**src/rtl/extender_pkg.sv**
```systemverilog
// ----------------------------------------------------------------------------
// extender_pkg
// Shared types for the load-data extractor: access-size encoding, a helper
// returning the byte count of a size, and a request record wide enough for
// the largest supported bus (64 bits, 3-bit byte offset).
// ----------------------------------------------------------------------------
package extender_pkg;

    localparam int MAX_DW    = 64;
    localparam int MAX_OFF_W = 3;

    typedef enum logic [1:0] {
        EXT_B = 2'd0,
        EXT_H = 2'd1,
        EXT_W = 2'd2,
        EXT_D = 2'd3
    } ext_size_e;

    typedef struct packed {
        logic [MAX_DW-1:0]    word;
        logic [MAX_OFF_W-1:0] offset;
        ext_size_e            size;
        logic                 is_unsigned;
    } ext_req_t;

    // 1, 2, 4 or 8 bytes.
    function automatic logic [3:0] size_bytes(ext_size_e size);
        return 4'd1 << size;
    endfunction

endpackage

```
**src/rtl/field_extender.sv**
```systemverilog
// ----------------------------------------------------------------------------
// field_extender
// Combinational field select + sign/zero extension + misalign detection.
// Ports:
//   word_i        raw aligned memory word
//   offset_i      byte offset of the field's LSB
//   size_i        ext_size_e encoding (B/H/W/D)
//   is_unsigned_i 1 = zero-extend, 0 = sign-extend
//   data_o        extended field, 0 when misaligned/illegal
//   misalign_o    offset not a multiple of size, or size wider than the bus
// ----------------------------------------------------------------------------
module field_extender #(
    parameter int DATA_WIDTH = 32,
    parameter int OFF_W      = $clog2(DATA_WIDTH / 8)
) (
    input  logic [DATA_WIDTH-1:0] word_i,
    input  logic [OFF_W-1:0]      offset_i,
    input  logic [1:0]            size_i,
    input  logic                  is_unsigned_i,
    output logic [DATA_WIDTH-1:0] data_o,
    output logic                  misalign_o
);
    import extender_pkg::*;

    ext_size_e             size;
    logic [DATA_WIDTH-1:0] shifted;
    logic [DATA_WIDTH-1:0] extended;
    logic [6:0]            field_bits;
    logic                  sign_bit;
    logic                  fill_bit;
    logic                  size_illegal;
    logic                  off_misalign;

    assign size       = ext_size_e'(size_i);
    // Bring the field down to bit 0; everything above it is replaced below.
    assign shifted    = word_i >> {offset_i, 3'b000};
    assign field_bits = {size_bytes(size), 3'b000};

    always_comb begin
        sign_bit = 1'b0;
        case (size)
            EXT_B:   sign_bit = shifted[7];
            EXT_H:   sign_bit = shifted[15];
            EXT_W:   sign_bit = shifted[31];
            default: sign_bit = shifted[DATA_WIDTH-1];
        endcase
    end

    assign fill_bit = sign_bit & ~is_unsigned_i;

    genvar gi;
    for (gi = 0; gi < DATA_WIDTH; gi++) begin : g_ext
        assign extended[gi] = (7'(gi) < field_bits) ? shifted[gi] : fill_bit;
    end

    // A doubleword cannot be carried on a 32-bit bus.
    assign size_illegal = (DATA_WIDTH == 32) && (size == EXT_D);
    assign off_misalign = |(4'(offset_i) & (size_bytes(size) - 4'd1));
    assign misalign_o   = size_illegal | off_misalign;
    assign data_o       = misalign_o ? '0 : extended;

endmodule

```
**src/rtl/load_extend_pipe.sv**
```systemverilog
// ----------------------------------------------------------------------------
// load_extend_pipe
// One-stage pipelined load-data extractor with a 1-entry skid buffer.
// Ports:
//   clk, reset                 clock, synchronous active-high reset
//   in_valid/in_ready          request handshake (in_ready = skid not full)
//   in_word/in_offset/in_size/in_unsigned   request payload
//   out_valid/out_ready        result handshake
//   out_data/out_misalign      extended result and misalign flag
//   err_count                  saturating count of accepted misaligned requests
// ----------------------------------------------------------------------------
module load_extend_pipe #(
    parameter int DATA_WIDTH = 32,
    parameter int OFF_W      = $clog2(DATA_WIDTH / 8),
    parameter int ERR_CNT_W  = 8
) (
    input  logic                  clk,
    input  logic                  reset,
    input  logic                  in_valid,
    output logic                  in_ready,
    input  logic [DATA_WIDTH-1:0] in_word,
    input  logic [OFF_W-1:0]      in_offset,
    input  logic [1:0]            in_size,
    input  logic                  in_unsigned,
    output logic                  out_valid,
    input  logic                  out_ready,
    output logic [DATA_WIDTH-1:0] out_data,
    output logic                  out_misalign,
    output logic [ERR_CNT_W-1:0]  err_count
);
    import extender_pkg::*;

    logic [DATA_WIDTH-1:0] ext_data;
    logic                  ext_misalign;
    logic                  accept;

    logic [DATA_WIDTH-1:0] out_data_q,  out_data_d;
    logic                  out_mis_q,   out_mis_d;
    logic                  out_valid_q, out_valid_d;
    logic [DATA_WIDTH-1:0] skid_data_q, skid_data_d;
    logic                  skid_mis_q,  skid_mis_d;
    logic                  skid_full_q, skid_full_d;
    logic [ERR_CNT_W-1:0]  err_count_q, err_count_d;

    // Extension happens ahead of the register, so both entries hold results.
    field_extender #(
        .DATA_WIDTH (DATA_WIDTH),
        .OFF_W      (OFF_W)
    ) u_field_extender (
        .word_i        (in_word),
        .offset_i      (in_offset),
        .size_i        (in_size),
        .is_unsigned_i (in_unsigned),
        .data_o        (ext_data),
        .misalign_o    (ext_misalign)
    );

    assign accept = in_valid && !skid_full_q;

    always_comb begin
        out_data_d  = out_data_q;
        out_mis_d   = out_mis_q;
        out_valid_d = out_valid_q;
        skid_data_d = skid_data_q;
        skid_mis_d  = skid_mis_q;
        skid_full_d = skid_full_q;
        err_count_d = err_count_q;

        if (!out_valid_q || out_ready) begin
            // Output register is free or leaving this cycle; oldest entry wins.
            if (skid_full_q) begin
                out_data_d  = skid_data_q;
                out_mis_d   = skid_mis_q;
                out_valid_d = 1'b1;
                skid_full_d = accept;
                if (accept) begin
                    skid_data_d = ext_data;
                    skid_mis_d  = ext_misalign;
                end
            end else if (accept) begin
                out_data_d  = ext_data;
                out_mis_d   = ext_misalign;
                out_valid_d = 1'b1;
            end else begin
                out_valid_d = 1'b0;
            end
        end else if (accept) begin
            // Output stalled: park the new result in the skid entry.
            skid_data_d = ext_data;
            skid_mis_d  = ext_misalign;
            skid_full_d = 1'b1;
        end

        if (accept && ext_misalign && !(&err_count_q)) begin
            err_count_d = err_count_q + 1'b1;
        end
    end

    always_ff @(posedge clk) begin
        if (reset) begin
            out_data_q  <= '0;
            out_mis_q   <= 1'b0;
            out_valid_q <= 1'b0;
            skid_data_q <= '0;
            skid_mis_q  <= 1'b0;
            skid_full_q <= 1'b0;
            err_count_q <= '0;
        end else begin
            out_data_q  <= out_data_d;
            out_mis_q   <= out_mis_d;
            out_valid_q <= out_valid_d;
            skid_data_q <= skid_data_d;
            skid_mis_q  <= skid_mis_d;
            skid_full_q <= skid_full_d;
            err_count_q <= err_count_d;
        end
    end

    assign in_ready     = !skid_full_q;
    assign out_valid    = out_valid_q;
    assign out_data     = out_data_q;
    assign out_misalign = out_mis_q;
    assign err_count    = err_count_q;

endmodule

```
**config.mk**
```make
export PLATFORM = asap7
export DESIGN_NAME = load_extend_pipe
export DESIGN_NICKNAME = d
export VERILOG_FILES = /design/src/rtl/extender_pkg.sv /design/src/rtl/field_extender.sv /design/src/rtl/load_extend_pipe.sv
export SDC_FILE = /design/constraint.sdc
export NUM_CORES = 1
export LEC_CHECK = 0
export BUFFER_PORTS_ARGS = -buffer_cell BUFx4_ASAP7_75t_R
export CORE_MARGIN = 1
export CORE_UTILIZATION = 40
export CORNER = TC
export DETAILED_ROUTE_END_ITERATION = 10
export GPL_TIMING_DRIVEN = 0
export PLACE_DENSITY = 0.72
export SETUP_SLACK_MARGIN = 2.0
export SKIP_LAST_GASP = 1
export SLEW_MARGIN = 20
export SYNTH_ARGS = -nofsm -noshare
export SYNTH_HDL_FRONTEND = slang
export SYNTH_HIERARCHICAL = 1
export SYNTH_MINIMUM_KEEP_SIZE = 0
export SYNTH_SLANG_ARGS = --single-unit
```
**constraint.sdc**
```tcl
# times in ps, capacitances in fF
create_clock -name clk -period 420 [get_ports clk]
set_clock_uncertainty 20 [all_clocks]
set_input_delay 42 -clock clk [delete_from_list [all_inputs] [get_ports clk]]
set_output_delay 42 -clock clk [all_outputs]
set_load 5 [all_outputs]
```
# == Word-level counts from Yosys, hierarchy flattened ==
# Cells that the tools add are included.
# classes
add_sub_neg,2
n_lt_le_gt_ge,32
eq_ne,3
shifts,2
n_mux,49
n_bitwise,4
n_reduce_logical,13
# op_table
cell,n
32-bit two-way mux,6
5-bit by 7-bit < comparator with 1-bit output (first input constant),16
4-bit by 7-bit < comparator with 1-bit output (first input constant),8
1-bit two-way mux,42
32-bit by 5-bit >> shifter with 32-bit output,1
3-bit by 7-bit < comparator with 1-bit output (first input constant),4
1-bit by 7-bit < comparator with 1-bit output (first input constant),2
2-bit by 7-bit < comparator with 1-bit output (first input constant),2
8-bit by 1-bit adder with 8-bit output (second input constant),1
8-bit AND reduction,1
2-bit by 4-bit AND with 4-bit output,1
2-bit nonzero test,2
4-bit OR reduction,1
1-bit by 2-bit left shift with 4-bit output (first input constant),1
4-bit by 1-bit subtractor with 4-bit output (second input constant),1
1-bit logical AND,3
1-bit zero test,3
2-bit by 1-bit == test with 1-bit output (second input constant),1
2-bit == test (second input constant),1
2-bit zero test,1
2-bit != test (second input constant),1
1-bit one-hot mux with 2 select lines,1
2-bit AND reduction,1
1-bit AND,1
3 further kinds,3
# word_totals
regBits,76
in_bits,41
elab_cells,112

# == Logic depth before layout (Yosys ltp) ==
# Gate-level depths: netlist (run 1).
# logic_depth
word_depth,9
ltp_mapped,10
mapped_depth_nobuf,8

# == Hierarchy ==
# The synthesis (run 1) kept the hierarchy.
# by_module_without_submodules
mod,instances,cells_per_inst,area_each_um2,seq_area_each_um2
load_extend_pipe,1,358,49.966,22.162
field_extender,1,138,13.647,0.000

# == Least setup slack after synthesis (run 1) ==
# No wires, ideal clock.
# synth_path
path_kind,input -> register
startpoint,input port in_size[1]
endpoint,"register err_count_q[6], in the netlist err_count[6]"
setup_time_ps,6.8
arrival_ps,311.6
path_slack_ps,81.6
cell_stages,10
n_path_buf,2
path_cell_list,BUFx3 > INVx1 > AO21x1 > AO22x1 > INVx2 > NAND3x2 > OR2x2 > BUFx6f > OR5x1 > OA211x2
# synth_between
elab_chain_len,7
# synth_rtl
element,line,text
"start, declared",load_extend_pipe.sv:23,"input logic [1:0] in_size,"
1-bit by 2-bit left shift with 4-bit output,extender_pkg.sv:28,return 4'd1 << size;
4-bit by 1-bit subtractor with 4-bit output,field_extender.sv:58,assign off_misalign = |(4'(offset_i) & (size_bytes(size) - 4'd1));
2-bit by 4-bit AND with 4-bit output,field_extender.sv:58,
4-bit OR reduction,field_extender.sv:58,
1-bit OR (*),field_extender.sv:59,assign misalign_o = size_illegal | off_misalign;
net ext_misalign,load_extend_pipe.sv:34,logic ext_misalign;
1-bit logical AND (*) (2 in a row),load_extend_pipe.sv:94,if (accept && ext_misalign && !(&err_count_q)) begin
"end signal, assigned",load_extend_pipe.sv:115,err_count_q <= err_count_d;
"end, declared",load_extend_pipe.sv:43,"logic [ERR_CNT_W-1:0] err_count_q, err_count_d;"
# The timed path passes the listed nets; every way through them passes the cells marked *.
# A chain may end at the register's enable or synchronous reset.

# == Worst setup path after layout (run 1) ==
# layout_path
startpoint,input port in_offset[1]
endpoint,"register err_count_q[6], in the netlist err_count[6]"
# layout_between
elab_chain_len,5
# layout_rtl
element,line,text
"start, declared",load_extend_pipe.sv:22,"input logic [OFF_W-1:0] in_offset,"
2-bit by 4-bit AND with 4-bit output,field_extender.sv:58,
4-bit OR reduction,field_extender.sv:58,
1-bit OR,field_extender.sv:59,
net ext_misalign,load_extend_pipe.sv:34,
1-bit logical AND (2 in a row),load_extend_pipe.sv:94,
# The timed path passes the listed nets, and every way through them passes these cells.

==> flow_results.org, run 1 <==
** Power
- Leakage :: between 60 and 70 nW
- Share of total power in the clock network :: 27.7%
- For this design the total switching power over the nets is approximately 0.00015 W.
- IR analysis of the VDD net gives a maximum drop of about 1.6 mV.
- For this design the ratio of total power to cell area is approximately 6600 nW/um^2.
- The internal portion of the total power is approximately 0.00036 W.
- Overall power consumption :: about 0.00051 W
- Switching power as a share of total power :: 28.6%
- Sequential share of power :: between 40% and 50%
- Combinational cells account for roughly a quarter of the total power.

** STA
- Final number of setup-violating endpoints :: 0
- Highest attainable clock frequency :: 3180 MHz
- On the final layout, the worst hold slack is around 12 ps.
- Setup repair after global routing missed its margin :: false
- Final Hold Violating Endpoints :: 0
- Aggregate negative setup slack :: 0 ps
- Max-slew headroom at the worst pin :: approximately 76%
- Counting I/O delays and the setup requirement, the final critical path takes between 300 and 400 ps.
- After layout, the worst path uses 74.8% of the clock period.
- Actual transition at the worst max-transition pin :: 77.5 ps
- The number of max-slew violations in the final report was 0.

** Critical path
- Capture instance of the worst register-to-register path :: skid_data_q[15]$_SDFFE_PP0P_
- STA classifies the critical path startpoint as an input port.
- Required time worst endpoint :: 457 ps
- Worst Setup End Kind :: flip-flop
- In this run the worst path has a maximum fanout of 9.
- Arrival time at the worst endpoint :: approximately 350 ps
- The worst setup path is of the in2reg kind.
- Setup slack on the worst reg-to-reg path comes out at ~130 ps.
- Number of cells traversed by the worst register-to-register path :: 7
- The startpoint identified for the worst register-to-register timing path is skid_full_q$_SDFFE_PP0P_.

** Floorplanning
- DIE AREA :: 213 sq um
- Y dimension of the die :: 14.6 um
- The total area inside the core boundary comes to 156 sq um.
- In this run the count of I/O pins placed on the die edge is 84.
- Horiz. Die Dim :: between 10 and 15 um
- Cell row count :: 46
- Initial core utilization :: between 40% and 50%

** Layout
- Register cell area after layout :: 22.2 sq um
- Post-route cell area :: approximately 76 sq um
- The area growth from synthesis to layout is 20.2%.
- Fill cells in the final layout number between 800 and 900.
- The multi-input combinational cells in the finished layout cover a total of 35.2 sq um.
- Fraction of layout instances using a drive strength above 1 :: 45.3%
- Antenna diode instance count :: 0
- After the last flow step, the layout net total stands at 631.

** Logic synthesis
- Share of synthesized area occupied by flip-flops and latches :: a little over a third
- Dominant cells by area after synthesis :: DFFHQNx1_ASAP7_75t_R 35%, OA211x2_ASAP7_75t_R 14%, AOI211x1_ASAP7_75t_R 11%, NAND2x1_ASAP7_75t_R 11%, INVx1_ASAP7_75t_R 4.0%
- A synthesized cell averages around 0.13 sq um.
- Share of Yosys cell area claimed by the top area cell type :: 34.8%
- Synthesis-stage register bit count :: 76
- Total standard cell area after synthesis :: 63.6 sq um
- Sorting the synthesized cells by how often they occur yields 78 x NAND2x1_ASAP7_75t_R, 77 x OA211x2_ASAP7_75t_R, 76 x DFFHQNx1_ASAP7_75t_R.
- Post-Synthesis Cells :: slightly below 500
- Post-Synthesis Net Count :: between 500 and 600
- Warnings from Yosys :: 33
- After synthesis, the share of flip-flops with an asynchronous set or reset is 0%.
- Ys flop type :: DFFHQNx1_ASAP7_75t_R
- Synth cell types :: 30
- Among all cell types in the netlist, the one instantiated most often is NAND2x1_ASAP7_75t_R.
- Largest area contributor in the synthesized netlist :: DFFHQNx1_ASAP7_75t_R

** Clock network
- The tree built by TritonCTS fans out to between 70 and 80 sinks.
- Number of buffers inserted for hold repair after clock tree synthesis :: 1
- In this run the deepest clock path goes through 2 buffers.
- Clock-pin slew was measured on the worst setup and hold paths at 22 ps.
- TritonCTS built the clock tree.
- The tree is rooted in a BUFx4_ASAP7_75t_R.
- The H-tree generated during clock tree synthesis spans 3 levels.
- For the worst-skew pair, the clock arrives at the later sink with an insertion delay of about 63 ps.
- # Post-CTS Setup Buffers :: 0
- Inserted Clock Buffers :: 9
- Number of gates resized after cts :: 0

** Drt
- After detailed routing, the number of vias per cell comes to 6.91.
- # DRC :: 0
- Overall via count from detail_route :: around 4700
- Remaining number of nets flagged by the antenna check after routing :: 0
- After detailed routing, the total wire length is about 1400 um.
- For this block, the initial DRC count from the detailed router was 164.
- Average detailed-routed wire length per instance :: around 2.0 um
- Pre-antenna DRT Iters :: 4

** Job
- Number of violations of the max-capacitance limit :: 0

** Placement
- After legalization and detailed placement, the total HPWL measured 1090 um.
- Input/output buffers :: between 80 and 90
- At the end of routability-driven placement, the weighted congestion stood at approximately 0.53.
- Cell area after placement :: roughly 75 sq um

** Global route
- Vias in the first global route :: 4444
- The layer flagged by global routing as most heavily used is M2.
- Maximum number of pins on one net before global-route repair :: 12
- Global routing consumed, on the M4 layer, 2.65% of the routing resources.
- In the global route stage, M2 resource usage came out at around a fifth.
- M3 track demand over resource :: 14.8%
- Global routing used 8.01% of the available tracks across all layers.
- The total overflow left after global routing is 0.
- Wire length of the first global-routing pass :: between 2000 and 2500 um

** Hold path
- The startpoint identified for the worst hold timing path is reset.
- Tightest Hold Check Type :: in2reg
- End point of the most critical hold path :: out_data[6]$_SDFFE_PP0P_
- Depth of the worst hold-timing path :: 3

** Status
- Outcome :: complete, no violations
[through the flow]
stage / std cells / setup slack [ps] / util, %
final: 686 / 106 / 48.9
after global routing: 686 / 104 / 48.9
after CTS: 686 / 111 / 48.9
after detailed placement: 670 / 46.8 / 47.8
after global placement: 670 / 47.7 / 47.8
after floorplan: 496 / 81.6 / -
[cells in the final DEF, fill, tap and decap left out, drive strengths merged, types with 5 or more instances in the layout]
cell type | synthesis | final
OR4 | 5 | 5
AOI21 | 11 | 11
INV | 60 | 60
AO22 | 6 | 6
BUF | 44 | 142
AO21 | 11 | 11
AND2 | 19 | 19
AND3 | 13 | 13
NOR2 | 10 | 10
AOI211 | 39 | 39
DFFHQN | 76 | 76
OA211 | 77 | 77
NAND2 | 78 | 78
OR3 | 6 | 6
OA21 | 22 | 22
[registers in the layout, indices dropped and copies added, names as in the netlist]
register      count
err_count         8
out_data         32
skid_data_q      32
out_valid         1
skid_mis_q        1
skid_full_q       1
out_misalign      1
[cell type report]
class,instances,area share [%]
multi-input cells,316,46.0
well taps,92,3.51
inverters,60,3.47
flip-flops and latches,76,29.0
clock buffers,15,2.23
repair buffers,83,11.0
plain buffers,44,4.73
[power by group through the flow]
stage,Sequential (W),Combinational [W],Clock (W)
after global placement,0.000246,0.000129,0
final,0.000237,0.000130,0.000141
after global routing,0.000238,0.000136,0.000149
after detailed placement,0.000246,0.000130,0
after CTS,0.000237,0.000130,0.000142
after floorplan,0.000245,0.0000933,0
[worst max-delay path, stage by stage]
cell,delay (ps)
BUFx4_ASAP7_75t_R,22
INVx1_ASAP7_75t_R,24
AO21x1_ASAP7_75t_R,30
AO22x1_ASAP7_75t_R,36
INVx2_ASAP7_75t_R,35
NAND3x2_ASAP7_75t_R,25
OR2x2_ASAP7_75t_R,30
BUFx6f_ASAP7_75t_R,21
OR5x1_ASAP7_75t_R,46
OA211x2_ASAP7_75t_R,36
[layer usage]
layer	vias up	wire [um]	part of all wire (%)
M4	54	117	8.6
M6	0	0	0
M3	260	637	47
M5	0	48	3.5
M1	1916	-	-
M2	2511	560	41
M7	-	0	0
[logic make-up after synthesis]
kind of cell / Yosys count / synth area share (%)
compound gates: 174 / 34.8
buf+inv: 104 / 9.86
flops: 76 / 34.8
simple gates: 141 / 20.3
xor+xnor: 1 / 0.252
[how the worst max path moves through the flow]
stage,startpoint,endpoint,slack (ps),cells after the start
floorplan,in_size[1],err_count[6]$_SDFFE_PP0P_,82,10
CTS,in_offset[1],err_count[6]$_SDFFE_PP0P_,111,10
detailed placement,in_offset[1],err_count[6]$_SDFFE_PP0P_,47,10
finish,in_offset[1],err_count[6]$_SDFFE_PP0P_,106,10
global route,in_offset[1],err_count[6]$_SDFFE_PP0P_,104,10
global placement,in_offset[1],err_count[6]$_SDFFE_PP0P_,48,10
Power figures use the tool's default switching activity.
==> inputs of run 2 (changes only) <==
PLACE_DENSITY = 0.74   (was 0.72)
clock period = 271 ps   (was 420 ps; I/O delays follow)
==> flow_results.org, run 2 (synthesis results as in run 1) <==
** Status
- The flow ran to the end, and the final reports show no timing, DRC or antenna violations.

** Global route
- Overall overflow remaining after global route :: 0
- Maximum number of pins on one net before global-route repair :: 13
- The via count of the first global-routing pass came to 4596.
- The first global-routing pass estimated roughly 2200 um of wire.
- Global-route usage over all layers :: 8.13%

** Critical path
- Capture instance of the worst register-to-register path :: err_count[6]$_SDFFE_PP0P_
- The worst setup path is captured at a flip-flop.
- Critical R2R Launch :: err_count[2]$_SDFFE_PP0P_
- In this run the worst path has a maximum fanout of 10.
- Walking the worst path, the cells encountered are BUFx4 > BUFx12f > AND2x4 > AOI21x1 > NAND3x1 > AND4x2 > BUFx6f > OA21x2 > NAND2x1 > OA211x2 > AOI211x1.
- For flop-to-flop paths, the worst setup slack is 8 ps.
- For the worst flop-to-flop path, the logic depth is 5.
- The slowest stage of the critical path is the AND4x2_ASAP7_75t_R cell.
- Arrival time at the worst endpoint :: approximately 290 ps
- Required time worst endpoint :: roughly 300 ps
- Worst Setup Start Kind :: input port
- Critical Setup Path Class :: in2reg
- Highest cell delay on the worst timing path :: between 40 and 50 ps

** Drt
- Once detail routing completed, the nets flagged for antenna violations numbered 0.
- # DRC :: 0
- The first routing iteration left about 130 violations.
- Overall via count from detail_route :: about 4800
- Via density per instance :: approximately 6.8
- Average detailed-routed wire length per instance :: 2.01 um
- Pre-antenna DRT Iters :: 3
- Detailed-route wire length :: between 1000 and 1500 um

** Clock network
- Clock slew at reported path FFs :: between 20 and 25 ps
- Longest Clk Path Bufs :: 2
- TritonCTS created 9 clock buffers.
- CTS root buf :: BUFx4_ASAP7_75t_R
- The H-tree was split into 3 levels.
- CTS tree :: done
- The later pin in the worst-skew pair is clocked with a latency of 63 ps.
- Number of gates resized after cts :: 0
- Counting every sink on the clock net gives between 70 and 80.

** Power
- Dividing total power by cell area gives a power density of about 11000 nW/um^2.
- Peak supply drop :: 3.15 mV
- Share of total power in the clock network :: between 30% and 40%
- Leakage :: between 70 and 80 nW
- Net switching is 28.2% of the power.
- The share of total power dissipated in sequential elements is a little over two fifths.
- Comb power frac :: 24.9%
- The internal power of the cells totals 0.000602 W.
- Power spent charging and discharging nets :: ~0.00024 W

** Placement
- Routability congestion estimate from global placement :: ~0.55
- The HPWL after detailed placement is 1100 um.
- Port buffering added 82 buffers.

** Job
- Number of violations of the max-capacitance limit :: 0

** Floorplanning
- Initial core utilization :: roughly two fifths
- Boundary pin count :: between 80 and 90
- Horiz. Die Dim :: 14.6 um
- The die covers 213 sq um.
- Core outline area :: between 150 and 200 sq um
- Y dimension of the die :: 14.6 um
- In this run the core area contains 46 standard-cell rows.

** Layout
- In the layout the commonest cells are 91 x BUFx4_ASAP7_75t_R, 78 x NAND2x1_ASAP7_75t_R, 77 x OA211x2_ASAP7_75t_R.
- Register cell area after layout :: between 20 and 25 sq um
- Filler Cells Inserted :: slightly above 800
- Antenna diode instance count :: 0
- Post-layout nets :: 644
- Measured on the finished design, the core utilization comes to between 50% and 60%.
- In the final layout, the multi-input gates occupy roughly 35 sq um.
- Compared with the post-synthesis result, the final layout area differs by 24.1%.
- The library cell used most frequently in the layout, excluding fill and tap cells, is BUFx4_ASAP7_75t_R.
- In the final layout, the share of cells above drive strength 1 is a little under half.

** STA
- Actual transition at the worst max-transition pin :: 74.9 ps
- After layout, the worst path uses 97.5% of the clock period.
- Final Hold Violating Endpoints :: 0
- Static timing analysis puts the maximum clock frequency at around 3800 MHz.
- Max-slew headroom at the worst pin :: 76.6%
- Setup repair after global routing missed its margin :: true
- The number of max-slew violations in the final report came to 0.
- Final number of setup-violating endpoints :: 0
- Aggregate negative setup slack :: 0 ps
- Subtracting the final worst setup slack from the clock period gives 264 ps.

** Hold path
- Tightest Hold Check Type :: in2reg
- The worst hold path begins at in_valid.
- The path with the worst hold slack has its endpoint at out_data[5]$_SDFFE_PP0P_.
- Depth of the worst hold-timing path :: 3
[run 2: changes by cell type in the layout (fill, tap and decap cells not counted), moves of 2 or more]
cell                 before  now
BUFx12f_ASAP7_75t_R       0    4
BUFx3_ASAP7_75t_R         5   13
INVx1_ASAP7_75t_R        58   55
INVx4_ASAP7_75t_R         0    2
[run 2: what timing repair did]
item	4_1_cts	5_1_grt
gates cloned	0	0
hold buffers	4	0
pin swaps	0	2
endpoints found under the setup margin	1	4
setup buffers	2	9
endpoints found under the hold margin	8	0
[run 2: worst max path at each step]
| stage | slack [ps] | cells after the start | from | to |
|---|---|---|---|---|
| after floorplan | -20 | 10 | in_size[1] | err_count[6]$_SDFFE_PP0P_ |
| after global placement | -59 | 11 | in_offset[0] | out_data[24]$_SDFFE_PP0P_ |
| after detailed placement | -62 | 11 | in_offset[0] | out_data[21]$_SDFFE_PP0P_ |
| after CTS | 3 | 5 | err_count[3]$_SDFFE_PP0P_ | err_count[6]$_SDFFE_PP0P_ |
| after global routing | 2 | 11 | in_offset[0] | out_data[23]$_SDFFE_PP0P_ |
| final | 7 | 11 | in_offset[0] | out_data[21]$_SDFFE_PP0P_ |
[run 2: area by class of cell]
| class | count | share of cell area [%] |
|---|---|---|
| timing repair buffer | 97 | 12.2 |
| inverter | 60 | 3.49 |
| multi-input combinational | 316 | 44.8 |
| tap | 92 | 3.40 |
| clock buffer | 15 | 2.62 |
| clock inverter | 1 | 0.0923 |
| sequential | 76 | 28.1 |
| buffer | 43 | 5.34 |
[run 2: worst max-delay path, delay by kind of cell]
family	cells	cell delay, ps
AO/OA/AOI/OAI	4	94
buffers and inverters	3	70
AND/OR/NAND/NOR	4	97
[run 2: stage by stage]
stage	area, sq um	setup slack, ps	hold WS, ps	power [W]	cells
after global routing	79.0	1.72	2.02	0.000862	700
after CTS	78.3	3.10	0.800	0.000839	692
after detailed placement	75.7	-62.1	37.7	0.000587	670
after global placement	75.7	-58.9	37.2	0.000585	670
final	79.0	6.78	3.96	0.000838	700
after floorplan	64.7	-19.8	28.8	0.000528	496
[run 2: power by group through the flow]
stage | Combinational [W] | Clock [W] | Sequential (W)
6_report | 0.000209 | 0.000262 | 0.000367
5_1_grt | 0.000218 | 0.000275 | 0.000369
4_1_cts | 0.000208 | 0.000263 | 0.000368
3_5_place_dp | 0.000205 | 0 | 0.000381
3_3_place_gp | 0.000204 | 0 | 0.000381
2_1_floorplan | 0.000149 | 0 | 0.000380
[run 2: per-layer routing]
layer | part of all wire (%) | track usage, % | vias to the layer above | wire, um
M2 | 40 | 18.9 | 2532 | 563
M4 | 8.3 | 2.65 | 56 | 117
M7 | 0 | 0 | - | 0
M6 | 0 | 0 | 0 | 0
M3 | 48 | 15.6 | 255 | 676
M1 | - | - | 1943 | -
M5 | 3.6 | 2.47 | 0 | 50
